$ cat config.mk
export PLATFORM = ihp-sg13g2
export DESIGN_NAME = status_reg
export DESIGN_NICKNAME = d
export VERILOG_FILES = /design/src/rtl/status_reg.sv
export SDC_FILE = /design/constraint.sdc
export NUM_CORES = 1
export LEC_CHECK = 0
export ABC_AREA = 1
export BUFFER_PORTS_ARGS = -buffer_cell sg13g2_buf_4
export CAP_MARGIN = 20
export CORE_AREA = 18 18 81 84
export DETAILED_ROUTE_END_ITERATION = 12
export DIE_AREA = 0 0 99 102
export SYNTH_ARGS = -nofsm -noshare
export SYNTH_HDL_FRONTEND = slang
export SYNTH_SLANG_ARGS = --single-unit
$ cat constraint.sdc
create_clock -name clk -period 0.8 [get_ports clk]
set_input_delay 0.12 -clock clk [delete_from_list [all_inputs] [get_ports clk]]
set_output_delay 0.12 -clock clk [all_outputs]
set_load 0.02 [all_outputs]
$ cat src/rtl/status_reg.sv
// Processor status register: six stored flags, explicit flag instructions,
// ALU flag loads, stack pull/push images and a registered branch decision.
module status_reg (
  input  logic       clk,
  input  logic       rst,
  input  logic       alu_n,
  input  logic       alu_v,
  input  logic       alu_z,
  input  logic       alu_c,
  input  logic       upd_nz,
  input  logic       upd_v,
  input  logic       upd_c,
  input  logic [2:0] flag_op,
  input  logic       pull_en,
  input  logic [7:0] pull_data,
  input  logic       irq_entry,
  input  logic       push_brk,
  output logic [7:0] push_data,
  input  logic       branch_eval,
  input  logic [2:0] cond,
  output logic       branch_taken,
  output logic [7:0] p,
  output logic       carry,
  output logic       decimal
);

  typedef enum logic [2:0] {
    OP_NOP = 3'b000,
    OP_CLC = 3'b001,
    OP_SEC = 3'b010,
    OP_CLI = 3'b011,
    OP_SEI = 3'b100,
    OP_CLD = 3'b101,
    OP_SED = 3'b110,
    OP_CLV = 3'b111
  } flag_op_t;

  typedef enum logic [2:0] {
    BR_PL = 3'b000,
    BR_MI = 3'b001,
    BR_VC = 3'b010,
    BR_VS = 3'b011,
    BR_CC = 3'b100,
    BR_CS = 3'b101,
    BR_NE = 3'b110,
    BR_EQ = 3'b111
  } cond_t;

  logic flag_n, flag_v, flag_d, flag_i, flag_z, flag_c;
  logic next_n, next_v, next_d, next_i, next_z, next_c;
  logic cond_met;

  flag_op_t op;
  cond_t    br;

  // Bits 5 and 4 of a pulled byte have no storage behind them.
  logic unused_pull_bits;
  assign unused_pull_bits = ^pull_data[5:4];

  assign op = flag_op_t'(flag_op);
  assign br = cond_t'(cond);

  // A pull replaces everything; otherwise ALU loads apply first so that an
  // explicit flag instruction, and then interrupt entry, can override them.
  always_comb begin
    next_n = flag_n;
    next_v = flag_v;
    next_d = flag_d;
    next_i = flag_i;
    next_z = flag_z;
    next_c = flag_c;
    if (pull_en) begin
      next_n = pull_data[7];
      next_v = pull_data[6];
      next_d = pull_data[3];
      next_i = pull_data[2];
      next_z = pull_data[1];
      next_c = pull_data[0];
    end else begin
      if (upd_nz) begin
        next_n = alu_n;
        next_z = alu_z;
      end
      if (upd_v) begin
        next_v = alu_v;
      end
      if (upd_c) begin
        next_c = alu_c;
      end
      case (op)
        OP_NOP: ;
        OP_CLC: next_c = 1'b0;
        OP_SEC: next_c = 1'b1;
        OP_CLI: next_i = 1'b0;
        OP_SEI: next_i = 1'b1;
        OP_CLD: next_d = 1'b0;
        OP_SED: next_d = 1'b1;
        OP_CLV: next_v = 1'b0;
      endcase
      if (irq_entry) begin
        next_i = 1'b1;
      end
    end
  end

  // Branch condition is judged on the flags as they stand before this edge.
  always_comb begin
    cond_met = 1'b0;
    case (br)
      BR_PL: cond_met = ~flag_n;
      BR_MI: cond_met = flag_n;
      BR_VC: cond_met = ~flag_v;
      BR_VS: cond_met = flag_v;
      BR_CC: cond_met = ~flag_c;
      BR_CS: cond_met = flag_c;
      BR_NE: cond_met = ~flag_z;
      BR_EQ: cond_met = flag_z;
    endcase
  end

  always_ff @(posedge clk or posedge rst) begin
    if (rst) begin
      flag_n <= 1'b0;
      flag_v <= 1'b0;
      flag_d <= 1'b0;
      flag_i <= 1'b1;
      flag_z <= 1'b0;
      flag_c <= 1'b0;
    end else begin
      flag_n <= next_n;
      flag_v <= next_v;
      flag_d <= next_d;
      flag_i <= next_i;
      flag_z <= next_z;
      flag_c <= next_c;
    end
  end

  always_ff @(posedge clk or posedge rst) begin
    if (rst) begin
      branch_taken <= 1'b0;
    end else if (branch_eval) begin
      branch_taken <= cond_met;
    end
  end

  assign p         = {flag_n, flag_v, 2'b11, flag_d, flag_i, flag_z, flag_c};
  assign push_data = {flag_n, flag_v, 1'b1, push_brk, flag_d, flag_i, flag_z, flag_c};
  assign carry     = flag_c;
  assign decimal   = flag_d;

endmodule

==> key figures, run 1 <==
Synthesis
  • Netlist cell types: 18
  • Ys Warns: 1
  • Post-synth top area share: 36.3%
  • Area contributors post-synth: dfrbpq_1 (36%), nand3_1 (13%), buf_1 (12%)
  • Mapped Area: 945 um2
  • Synth area leader: dfrbpq_1
  • Register bit total from synthesis: 7
  • Post-synthesis sequential area ratio: 36.3%
  • Synthesized instance count: 79
  • Synthesized area per cell: 12.0 um2

Pwr
  • Int Pwr: 0.732 mW
  • Clock power frac: 16.8%
  • Net Sw Frac: 23.7%
  • Combinational share of power: 28.3%
  • LEAKAGE: 173 nW
  • Reg power frac: 54.9%
  • Final total power: 0.959 mW
  • VDD IR max: 3.54 mV
  • Power density over the cells: 679 mW/mm2
  • Switching pwr: 0.227 mW

Cells and area
  • ANT cells: 0
  • Cell area after layout: 0.00141 mm2
  • Most frequent standard cell in the layout excluding fill and tap cells: buf_4
  • Fin util: 35.2%
  • P&R area growth vs syn: 49.3%
  • Layout cell share with drive strength beyond 1: 41.1%
  • Commonest non-fill, non-tap cells in the layout: buf_4 (38), nand3_1 (14), inv_1 (10), nand2_1 (10), dfrbpq_1 (7)
  • Filler Cell Count: 267
  • Nets: 135

Setup path
  • Critical Path Source: carry
  • FF-to-FF Start: carry
  • WS Path Type: reg -> reg
  • Largest stage delay, worst path: 0.24 ns
  • Worst setup EP type: flip-flop
  • Worst reg2reg endpoint: carry
  • CP arrival: 0.70 ns
  • CP startpoint kind: flip-flop
  • CP required: 0.83 ns
  • Crit-path slowest cell: dfrbpq_1
  • Worst-path maximum fanout: 5
  • CP Cell Sequence: nor2b_1, a21oi_1, nand2b_1, a22oi_1
  • Crit path capture: carry
  • R2R Setup Slk: 0.12 ns
  • FF-to-FF path depth: 4

Floorplan
  • Boundary Pins: 46
  • Rows: 17
  • Die height: 102 um
  • Core area: 0.00401 mm2
  • Die Area: 0.0101 mm2
  • Starting density of the core: 23.6%
  • Tapcells: 0
  • Die Wd: 99 um

Route
  • DRT Pass-1 Iters: 4
  • Drt drc: 0
  • Routed WL: 2440 um
  • DRT iter0 DRCs: 7
  • Vias per cell: 4.85
  • Wire length per cell: 22.8 um
  • Antenna viol nets, final: 0
  • Vias: 519

Place
  • PortBufs: 38
  • Dpl cell area: 0.00138 mm2
  • Dpl hpwl: 2180 um
  • RD Place Congestion: 0.515

Timing
  • Post-route clock period utilization: 84.5%
  • Final setup TNS: 0 ns
  • Fin. Hold Viols: 0
  • Peak Freq: 1480 MHz
  • RSZ-0062 raised after global routing: no
  • Relative slew slack: 92.1%
  • Max-fanout violation count: 0
  • Worst slew pin tran: 0.197 ns
  • # setup viols final: 0
  • Clock period minus worst slack: 0.676 ns
  • Slew Limit Fails: 0
  • Setup Skew: 0.000218 ns

Clock network
  • CTS resizes: 0
  • CTS tree: built
  • Hold Buf Count CTS: 0
  • CTS Root Cell: buf_2
  • CTS buffer count: 3
  • # clock sinks: 7
  • Post-CTS Setup Repair Bufs: 0
  • Reg clk slew, reported paths: 0.05 ns
  • Latest clock arrival within the worst-skew pair: 0.15 ns
  • Bufs on Longest Clock Path: 2
  • H-tree lvl count: 1

Worst hold path
  • Hold Path Class: in -> reg

Global routing
  • First-pass GRT wire length: 3750 um
  • Vias in the first global route: 557
  • Largest net degree at the start of global routing: 8
  • Total global-route track usage: 3.54%
  • Antenna violations before repair: 0
  • Total grt overflow: 0

Outcome
  • Status: completed

Job
  • Max-cap violations: 0
worst min-delay path by stage:
stage,start,to,cells after the start
3_5_place_dp,push_brk,push_data[4],0
3_3_place_gp,push_brk,push_data[4],0
6_report,pull_data[2],flag_i,2
5_1_grt,pull_data[2],flag_i,2
2_1_floorplan,pull_data[2],flag_i,1
4_1_cts,pull_data[2],flag_i,2
worst max-delay path: cells and delay by family (launching register included):
kind            cells  cell delay [ns]
compound gates      2             0.11
flops               1             0.24
simple gates        2             0.20
cell families (layout without fill, tap and decap cells):
logic type,Yosys count,count (layout),synth area share (%)
DFF,7,7,36.3
and+or+nand+nor,34,34,30.9
buffers and inverters,28,54,23.0
AOI/OAI and AO/OA,9,9,9.01
other,1,3,0.768
power by group through the flow:
stage          registers, mW  clock network (mW)  logic (mW)
3_5_place_dp           0.533                   0       0.274
5_1_grt                0.531               0.190       0.295
6_report               0.526               0.161       0.272
4_1_cts                0.528               0.167       0.275
2_1_floorplan          0.532                   0       0.133
3_3_place_gp           0.531                   0       0.272
final cells by class:
cell class / count / area, um2 / share of cell area (%)
Sequential cell: 7 / 343 / 24.3
Inverter: 11 / 78.0 / 5.53
Multi-Input combinational cell: 43 / 377 / 26.7
Timing Repair Buffer: 39 / 559 / 39.6
Tie cell: 3 / 21.8 / 1.54
Clock buffer: 3 / 27.2 / 1.93
Clock inverter: 1 / 5.44 / 0.386
layer usage:
layer   routed length (um)  global-route usage, %
Metal2                1410                   9.54
Metal3                1020                   5.05
Metal4                   7                      0
Metal5                   0                      0
Yosys cell counts:
master / instances
inv_4: 1
nand3_1: 14
and3_1: 1
a22oi_1: 2
a21oi_1: 4
or2_1: 1
nand2_1: 10
nand2b_1: 4
dfrbpq_1: 7
inv_8: 1
nand2_2: 1
nor2_1: 2
buf_8: 1
buf_1: 16
inv_1: 9
nor2b_1: 1
tiehi: 1
o21ai_1: 3
through the flow:
stage | hold WS, ns | cells | setup WS, ns
floorplan | 0.194 | 81 | 0.150
global placement | 0.242 | 103 | 0.146
detailed placement | 0.242 | 103 | 0.136
CTS | 0.107 | 107 | 0.119
global route | 0.105 | 107 | 0.0491
finish | 0.111 | 107 | 0.124
sequential cells by signal, summed over array words and instances, names as in the netlist:
name	count
flag_z	1
branch_taken	1
carry	1
decimal	1
flag_v	1
flag_n	1
flag_i	1
Note: power is estimated with default switching activity, not from simulation.
==> run 2: changes to the inputs <==
--- a/config.mk
+++ b/config.mk
@@ -5,7 +5,7 @@
 export SDC_FILE = /design/constraint.sdc
 export NUM_CORES = 1
 export LEC_CHECK = 0
-export ABC_AREA = 1
+export ABC_AREA = 0
 export BUFFER_PORTS_ARGS = -buffer_cell sg13g2_buf_4
 export CAP_MARGIN = 20
 export CORE_AREA = 18 18 81 84
==> key figures, run 2 <==
Setup path
  • CP Cell Sequence: mux4_1, xnor2_1, mux2_1 (was nor2b_1, a21oi_1, nand2b_1, a22oi_1)
  • CP startpoint kind: flip-flop (unchanged)
  • CP top delay family: multiplexers (was flip-flops)
  • CP required: 0.84 ns (was 0.83 ns)
  • Largest stage delay, worst path: 0.21 ns (was 0.24 ns)
  • Crit-path slowest cell: dfrbpq_1 (unchanged)
  • WS Path Type: reg -> reg (unchanged)
  • Critical Path Source: flag_n (was carry)
  • FF-to-FF Start: flag_n (was carry)
  • CP arrival: 0.76 ns (was 0.70 ns)
  • Worst setup EP type: flip-flop (unchanged)
  • Worst path buffer plus inverter count: 0 (unchanged)
  • Worst-path maximum fanout: 4 (was 5)

Job
  • Max-cap violations: 0 (unchanged)

Synthesis
  • Ys Warns: 1 (unchanged)
  • Register bit total from synthesis: 7 (unchanged)
  • Post-synth top area share: 40.6% (was 36.3%)
  • Mapped Area: 846 um2 (was 945 um2)
  • Area contributors post-synth: dfrbpq_1 (41%), buf_1 (14%), mux2_1 (11%) (was dfrbpq_1 (36%), nand3_1 (13%), buf_1 (12%))
  • Netlist cell types: 17 (was 18)
  • Synthesized instance count: 59 (was 79)
  • Post-synthesis sequential area ratio: 40.6% (was 36.3%)
  • Synthesized area per cell: 14.3 um2 (was 12.0 um2)
  • Synth top cells by count: buf_1 (16), dfrbpq_1 (7), a21oi_1 (6) (was buf_1 (16), nand3_1 (14), nand2_1 (10))
  • Synth area leader: dfrbpq_1 (unchanged)
  • Top_reg_cell synth: dfrbpq_1 (unchanged)
  • Most common cell in the netlist: buf_1 (unchanged)

Clock network
  • Reg clk slew, reported paths: 0.05 ns (about the same)
  • H-tree lvl count: 1 (unchanged)
  • Bufs on Longest Clock Path: 2 (unchanged)
  • CTS tree: built (unchanged)
  • Post-CTS Setup Repair Bufs: 0 (unchanged)
  • Hold Buf Count CTS: 0 (unchanged)
  • CTS Root Cell: buf_2 (unchanged)
  • CTS buffer count: 3 (unchanged)
  • # clock sinks: 7 (unchanged)
  • Latest clock arrival within the worst-skew pair: 0.15 ns (about the same)
  • CTS resizes: 0 (unchanged)

Timing
  • Final setup TNS: 0 ns (unchanged)
  • Fin. Hold Viols: 0 (unchanged)
  • Peak Freq: 1380 MHz (was 1480 MHz)
  • Max-fanout violation count: 0 (unchanged)
  • Setup Skew: 0.00115 ns (was 0.000218 ns)
  • # setup viols final: 0 (unchanged)
  • Hold WS: 0.130 ns (was 0.111 ns)
  • Relative slew slack: 92.0% (was 92.1%)
  • RSZ-0062 raised after global routing: no (unchanged)
  • Slew Limit Fails: 0 (unchanged)
  • Post-route clock period utilization: 90.9% (was 84.5%)
  • Clock period minus worst slack: 0.727 ns (was 0.676 ns)
  • Worst slew pin tran: 0.200 ns (was 0.197 ns)

Place
  • Placed Cells: 86 (was 103)
  • PortBufs: 38 (unchanged)
  • Dpl hpwl: 2010 um (was 2180 um)
  • RD Place Congestion: 0.498 (was 0.515)

Pwr
  • VDD IR max: 3.13 mV (was 3.54 mV)
  • LEAKAGE: 174 nW (was 173 nW)
  • Power density over the cells: 738 mW/mm2 (was 679 mW/mm2)

Route
  • Routed WL: 2290 um (was 2440 um)
  • Antenna viol nets, final: 0 (unchanged)
  • Vias per cell: 4.88 (was 4.85)
  • DRT Pass-1 Iters: 3 (was 4)
  • Vias: 439 (was 519)
  • WL Metal2: 1240 um (was 1410 um)
  • DRT iter0 DRCs: 22 (was 7)
  • DR WL Metal3: 1050 um (was 1020 um)
  • Drt drc: 0 (unchanged)
  • Wire length per cell: 25.5 um (was 22.8 um)
  • DR WL Metal4: 0 um (was 7 um)

Floorplan
  • Die Area: 0.0101 mm2 (unchanged)
  • Tapcells: 0 (unchanged)
  • Die Wd: 99 um (unchanged)
  • Starting density of the core: 21.1% (was 23.6%)
  • Rows: 17 (unchanged)
  • Boundary Pins: 46 (unchanged)
  • Die height: 102 um (unchanged)
  • Core area: 0.00401 mm2 (unchanged)

Cells and area
  • Layout cell share with drive strength beyond 1: 45.6% (was 41.1%)
  • Commonest non-fill, non-tap cells in the layout: buf_4 (38), dfrbpq_1 (7), a21oi_1 (6), nand2_1 (5), mux2_1 (5) (was buf_4 (38), nand3_1 (14), inv_1 (10), nand2_1 (10), dfrbpq_1 (7))
  • Post-Layout Cell Count: 90 (was 107)
  • Most frequent standard cell in the layout excluding fill and tap cells: buf_4 (unchanged)
  • P&R area growth vs syn: 59.4% (was 49.3%)
  • ANT cells: 0 (unchanged)
  • Nets: 118 (was 135)

Worst hold path
  • HP Start: pull_data[7] (was pull_data[2])
  • Hold Path Class: in -> reg (unchanged)

Global routing
  • Vias in the first global route: 471 (was 557)
  • Largest net degree at the start of global routing: 8 (unchanged)
  • First-pass GRT wire length: 3300 um (was 3750 um)
  • Total grt overflow: 0 (unchanged)
  • Antenna violations before repair: 0 (unchanged)
  • Total global-route track usage: 3.19% (was 3.54%)

Outcome
  • Status: completed (unchanged)
[run 2: report_power, final]
part	switching, mW	total (mW)	internal, mW
Clock	0.0802	0.158	0.0777
Sequential	0.0185	0.533	0.514
Combinational	0.127	0.304	0.176
[run 2: final timing paths]
path	endpoint	slack, ns	cells after the start
max in group asynchronous	branch_taken	0.44	2
hold reg to reg	branch_taken	0.33	1
min in group asynchronous	flag_i	0.33	2
hold / removal	flag_n	0.13	3
setup / recovery	branch_taken	0.07	3
setup reg to reg	branch_taken	0.07	3
[run 2: kinds of logic after synthesis]
family                    Yosys count  synth area share [%]
buffers and inverters              19                  16.1
and+or+nand+nor                    15                  14.8
AOI/OAI and AO/OA                  10                  10.7
DFF                                 7                  40.6
muxes                               6                  15.2
xor gates and xnor gates            1                  1.72
other                               1                 0.858
[run 2: per-layer routing]
layer	up-vias	part of all wire (%)	track usage (%)
Metal4	0	0	0
Metal5	-	0	0
Metal2	192	54	7.66
Metal3	0	46	5.31
Metal1	247	-	-
[run 2: cell type report]
class,instances,area (um2)
Inverter,2,10.9
Timing Repair Buffer,42,581
Clock inverter,1,5.44
Fill cell,279,2660
Sequential cell,7,343
Clock buffer,3,27.2
Tie cell,3,21.8
Multi-Input combinational cell,32,359
[run 2: tightest hold or removal path, stage by stage]
cell	delay, ns
buf_4	0.06
nand2_1	0.03
o21ai_1	0.04
[run 2: stage by stage]
| step | power, mW | utilization (%) | cell area (um2) | worst slack (ns) |
|---|---|---|---|---|
| finish | 0.995 | 33.6 | 1350 | 0.0728 |
| floorplan | 0.687 | - | 860 | 0.0590 |
| CTS | 1.01 | 33.6 | 1350 | 0.0676 |
| global placement | 0.842 | 32.8 | 1320 | 0.0666 |
| global route | 1.05 | 33.6 | 1350 | 0.0310 |
| detailed placement | 0.846 | 32.8 | 1320 | 0.0594 |
==> run 3: changes to the inputs <==
--- a/config.mk
+++ b/config.mk
@@ -8,9 +8,13 @@
 export ABC_AREA = 0
 export BUFFER_PORTS_ARGS = -buffer_cell sg13g2_buf_4
 export CAP_MARGIN = 20
+export CELL_PAD_IN_SITES_DETAIL_PLACEMENT = 1
+export CELL_PAD_IN_SITES_GLOBAL_PLACEMENT = 1
 export CORE_AREA = 18 18 81 84
+export CTS_BUF_LIST = sg13g2_buf_16
 export DETAILED_ROUTE_END_ITERATION = 12
 export DIE_AREA = 0 0 99 102
+export PLACE_DENSITY_LB_ADDON = 0.1
 export SYNTH_ARGS = -nofsm -noshare
 export SYNTH_HDL_FRONTEND = slang
 export SYNTH_SLANG_ARGS = --single-unit
==> key figures, run 3 (synthesis gave the netlist of run 2 again) <==
Outcome
  • Status: completed (unchanged)

Floorplan
  • Tapcells: 0 (unchanged)
  • Core area: 0.00401 mm2 (unchanged)
  • Starting density of the core: 21.1% (unchanged)
  • Die Wd: 99 um (unchanged)
  • Die height: 102 um (unchanged)
  • Boundary Pins: 46 (unchanged)
  • Rows: 17 (unchanged)
  • Die Area: 0.0101 mm2 (unchanged)

Pwr
  • Power density over the cells: 1040 mW/mm2 (was 738 mW/mm2)
  • Int Pwr: 1.24 mW (was 0.768 mW)
  • Switching pwr: 0.280 mW (was 0.226 mW)
  • Reg power frac: 35.1% (was 53.6%)
  • Clock power frac: 45.0% (was 15.9%)
  • Net Sw Frac: 18.4% (was 22.7%)
  • LEAKAGE: 164 nW (was 174 nW)
  • Combinational share of power: 19.9% (was 30.5%)
  • VDD IR max: 3.57 mV (was 3.13 mV)

Timing
  • Peak Freq: 1390 MHz (was 1380 MHz)
  • Max-fanout violation count: 0 (unchanged)
  • Post-route clock period utilization: 89.8% (was 90.9%)
  • Hold WS: 0.170 ns (was 0.130 ns)
  • Slew Limit Fails: 0 (unchanged)
  • RSZ-0062 raised after global routing: no (unchanged)
  • Relative slew slack: 91.6% (was 92.0%)
  • Worst slew pin tran: 0.211 ns (was 0.200 ns)
  • Setup Skew: 0.000196 ns (was 0.00115 ns)
  • Fin. Hold Viols: 0 (unchanged)
  • # setup viols final: 0 (unchanged)
  • Final setup TNS: 0 ns (unchanged)
  • Clock period minus worst slack: 0.719 ns (was 0.727 ns)
  • Worst Setup Slack, final: 0.0813 ns (was 0.0728 ns)

Route
  • DR WL Metal4: 0 um (unchanged)
  • Drt drc: 0 (unchanged)
  • Vias: 407 (was 439)
  • DR WL Metal3: 1040 um (was 1050 um)
  • DRT Pass-1 Iters: 2 (was 3)
  • Routed WL: 2290 um (unchanged)
  • Wire length per cell: 25.5 um (unchanged)
  • WL Metal2: 1260 um (was 1240 um)
  • DRT iter0 DRCs: 5 (was 22)
  • Vias per cell: 4.52 (was 4.88)
  • Antenna viol nets, final: 0 (unchanged)
  • Highest metal used: Metal3 (unchanged)

Clock network
  • Hold Buf Count CTS: 0 (unchanged)
  • Post-CTS Setup Repair Bufs: 0 (unchanged)
  • CTS tree: built (unchanged)
  • Bufs on Longest Clock Path: 2 (unchanged)
  • CTS buffer count: 3 (unchanged)
  • # clock sinks: 7 (unchanged)
  • Reg clk slew, reported paths: 0.02 ns (was 0.05 ns)
  • CTS resizes: 0 (unchanged)
  • CTS Root Cell: buf_16 (was buf_2)
  • H-tree lvl count: 1 (unchanged)
  • Latest clock arrival within the worst-skew pair: 0.12 ns (was 0.15 ns)

Setup path
  • FF-to-FF path depth: 3 (unchanged)
  • CP startpoint kind: flip-flop (unchanged)
  • WS Path Type: reg -> reg (unchanged)
  • CP Cell Sequence: mux4_1, xnor2_1, mux2_1 (unchanged)
  • Worst-path maximum fanout: 4 (unchanged)
  • Worst setup EP type: flip-flop (unchanged)
  • Largest stage delay, worst path: 0.19 ns (was 0.21 ns)
  • Worst path buffer plus inverter count: 0 (unchanged)
  • CP top delay family: multiplexers (unchanged)
  • CP required: 0.80 ns (was 0.84 ns)
  • Crit-path slowest cell: dfrbpq_1 (unchanged)
  • Number of cells on the critical path: 3 (unchanged)
  • CP arrival: 0.72 ns (was 0.76 ns)

Cells and area
  • ANT cells: 0 (unchanged)
  • P&R area growth vs syn: 72.3% (was 59.4%)
  • Multi-input logic area: 359 um2 (unchanged)
  • Nets: 118 (unchanged)
  • Commonest non-fill, non-tap cells in the layout: buf_4 (38), dfrbpq_1 (7), a21oi_1 (6), nand2_1 (5), mux2_1 (5) (unchanged)
  • Register area: 343 um2 (unchanged)
  • Layout cell share with drive strength beyond 1: 45.6% (unchanged)
  • Filler Cell Count: 292 (was 279)
  • Most frequent standard cell in the layout excluding fill and tap cells: buf_4 (unchanged)
  • Post-Layout Cell Count: 90 (unchanged)
  • Fin util: 36.3% (was 33.6%)

Place
  • RD Place Congestion: 0.489 (was 0.498)
  • Dpl hpwl: 1990 um (was 2010 um)
  • Pre-CTS setup slack: 0.0578 ns (was 0.0594 ns)
  • Placed Cells: 86 (unchanged)
  • PortBufs: 38 (unchanged)

Worst hold path
  • Worst Hold Depth: 3 (unchanged)
  • Hold Path Class: in -> reg (unchanged)

Global routing
  • Antenna violations before repair: 0 (unchanged)
  • Total global-route track usage: 3.35% (was 3.19%)
  • Vias in the first global route: 488 (was 471)
  • First-pass GRT wire length: 3430 um (was 3300 um)
  • Largest net degree at the start of global routing: 8 (unchanged)
  • Total grt overflow: 0 (unchanged)

Job
  • Max-cap violations: 0 (unchanged)
## run 3: changes by cell type in the layout (fill, tap and decap cells not counted)
| cell | change |
|---|---|
| buf_16 | +3 |
| buf_2 | -3 |
## run 3: metal layers
metal,up-vias,GRT usage (%)
Metal1,246,-
Metal2,161,7.99
Metal3,0,5.61
Metal4,0,0
Metal5,-,0
## run 3: worst paths after layout
| path | start | end | slack (ns) |
|---|---|---|---|
| max in group asynchronous | rst | carry | 0.40 |
| min | pull_data[6] | flag_v | 0.17 |
| max | flag_n | branch_taken | 0.08 |
| min in group asynchronous | rst | flag_i | 0.38 |
| max reg2reg | flag_n | branch_taken | 0.08 |
| min reg2reg | branch_taken | branch_taken | 0.32 |
## run 3: final cells by class
class                      count  area share, %
sequential                     7           23.5
clock inverter                 1          0.374
multi-input combinational     32           24.7
inverter                       2          0.747
clock buffer                   3           9.34
tie                            3           1.49
timing repair buffer          42           39.9
## run 3: through the flow
stage / cell area (um2) / power (mW)
3_5_place_dp: 1320 / 0.846
3_3_place_gp: 1320 / 0.845
6_report: 1460 / 1.52
2_1_floorplan: 860 / 0.687
5_1_grt: 1460 / 1.59
4_1_cts: 1460 / 1.54
## run 3: power by group through the flow
| stage | registers [mW] | clock network, mW | logic, mW |
|---|---|---|---|
| final | 0.535 | 0.684 | 0.303 |
| after global routing | 0.539 | 0.718 | 0.329 |
| after CTS | 0.536 | 0.698 | 0.309 |
| after detailed placement | 0.538 | 0 | 0.308 |
| after global placement | 0.538 | 0 | 0.307 |
| after floorplan | 0.548 | 0 | 0.139 |
## run 3: worst reg2reg max path: stages, from the launching register on
cell      delay [ns]
dfrbpq_1        0.19
mux4_1          0.19
xnor2_1         0.10
mux2_1          0.12
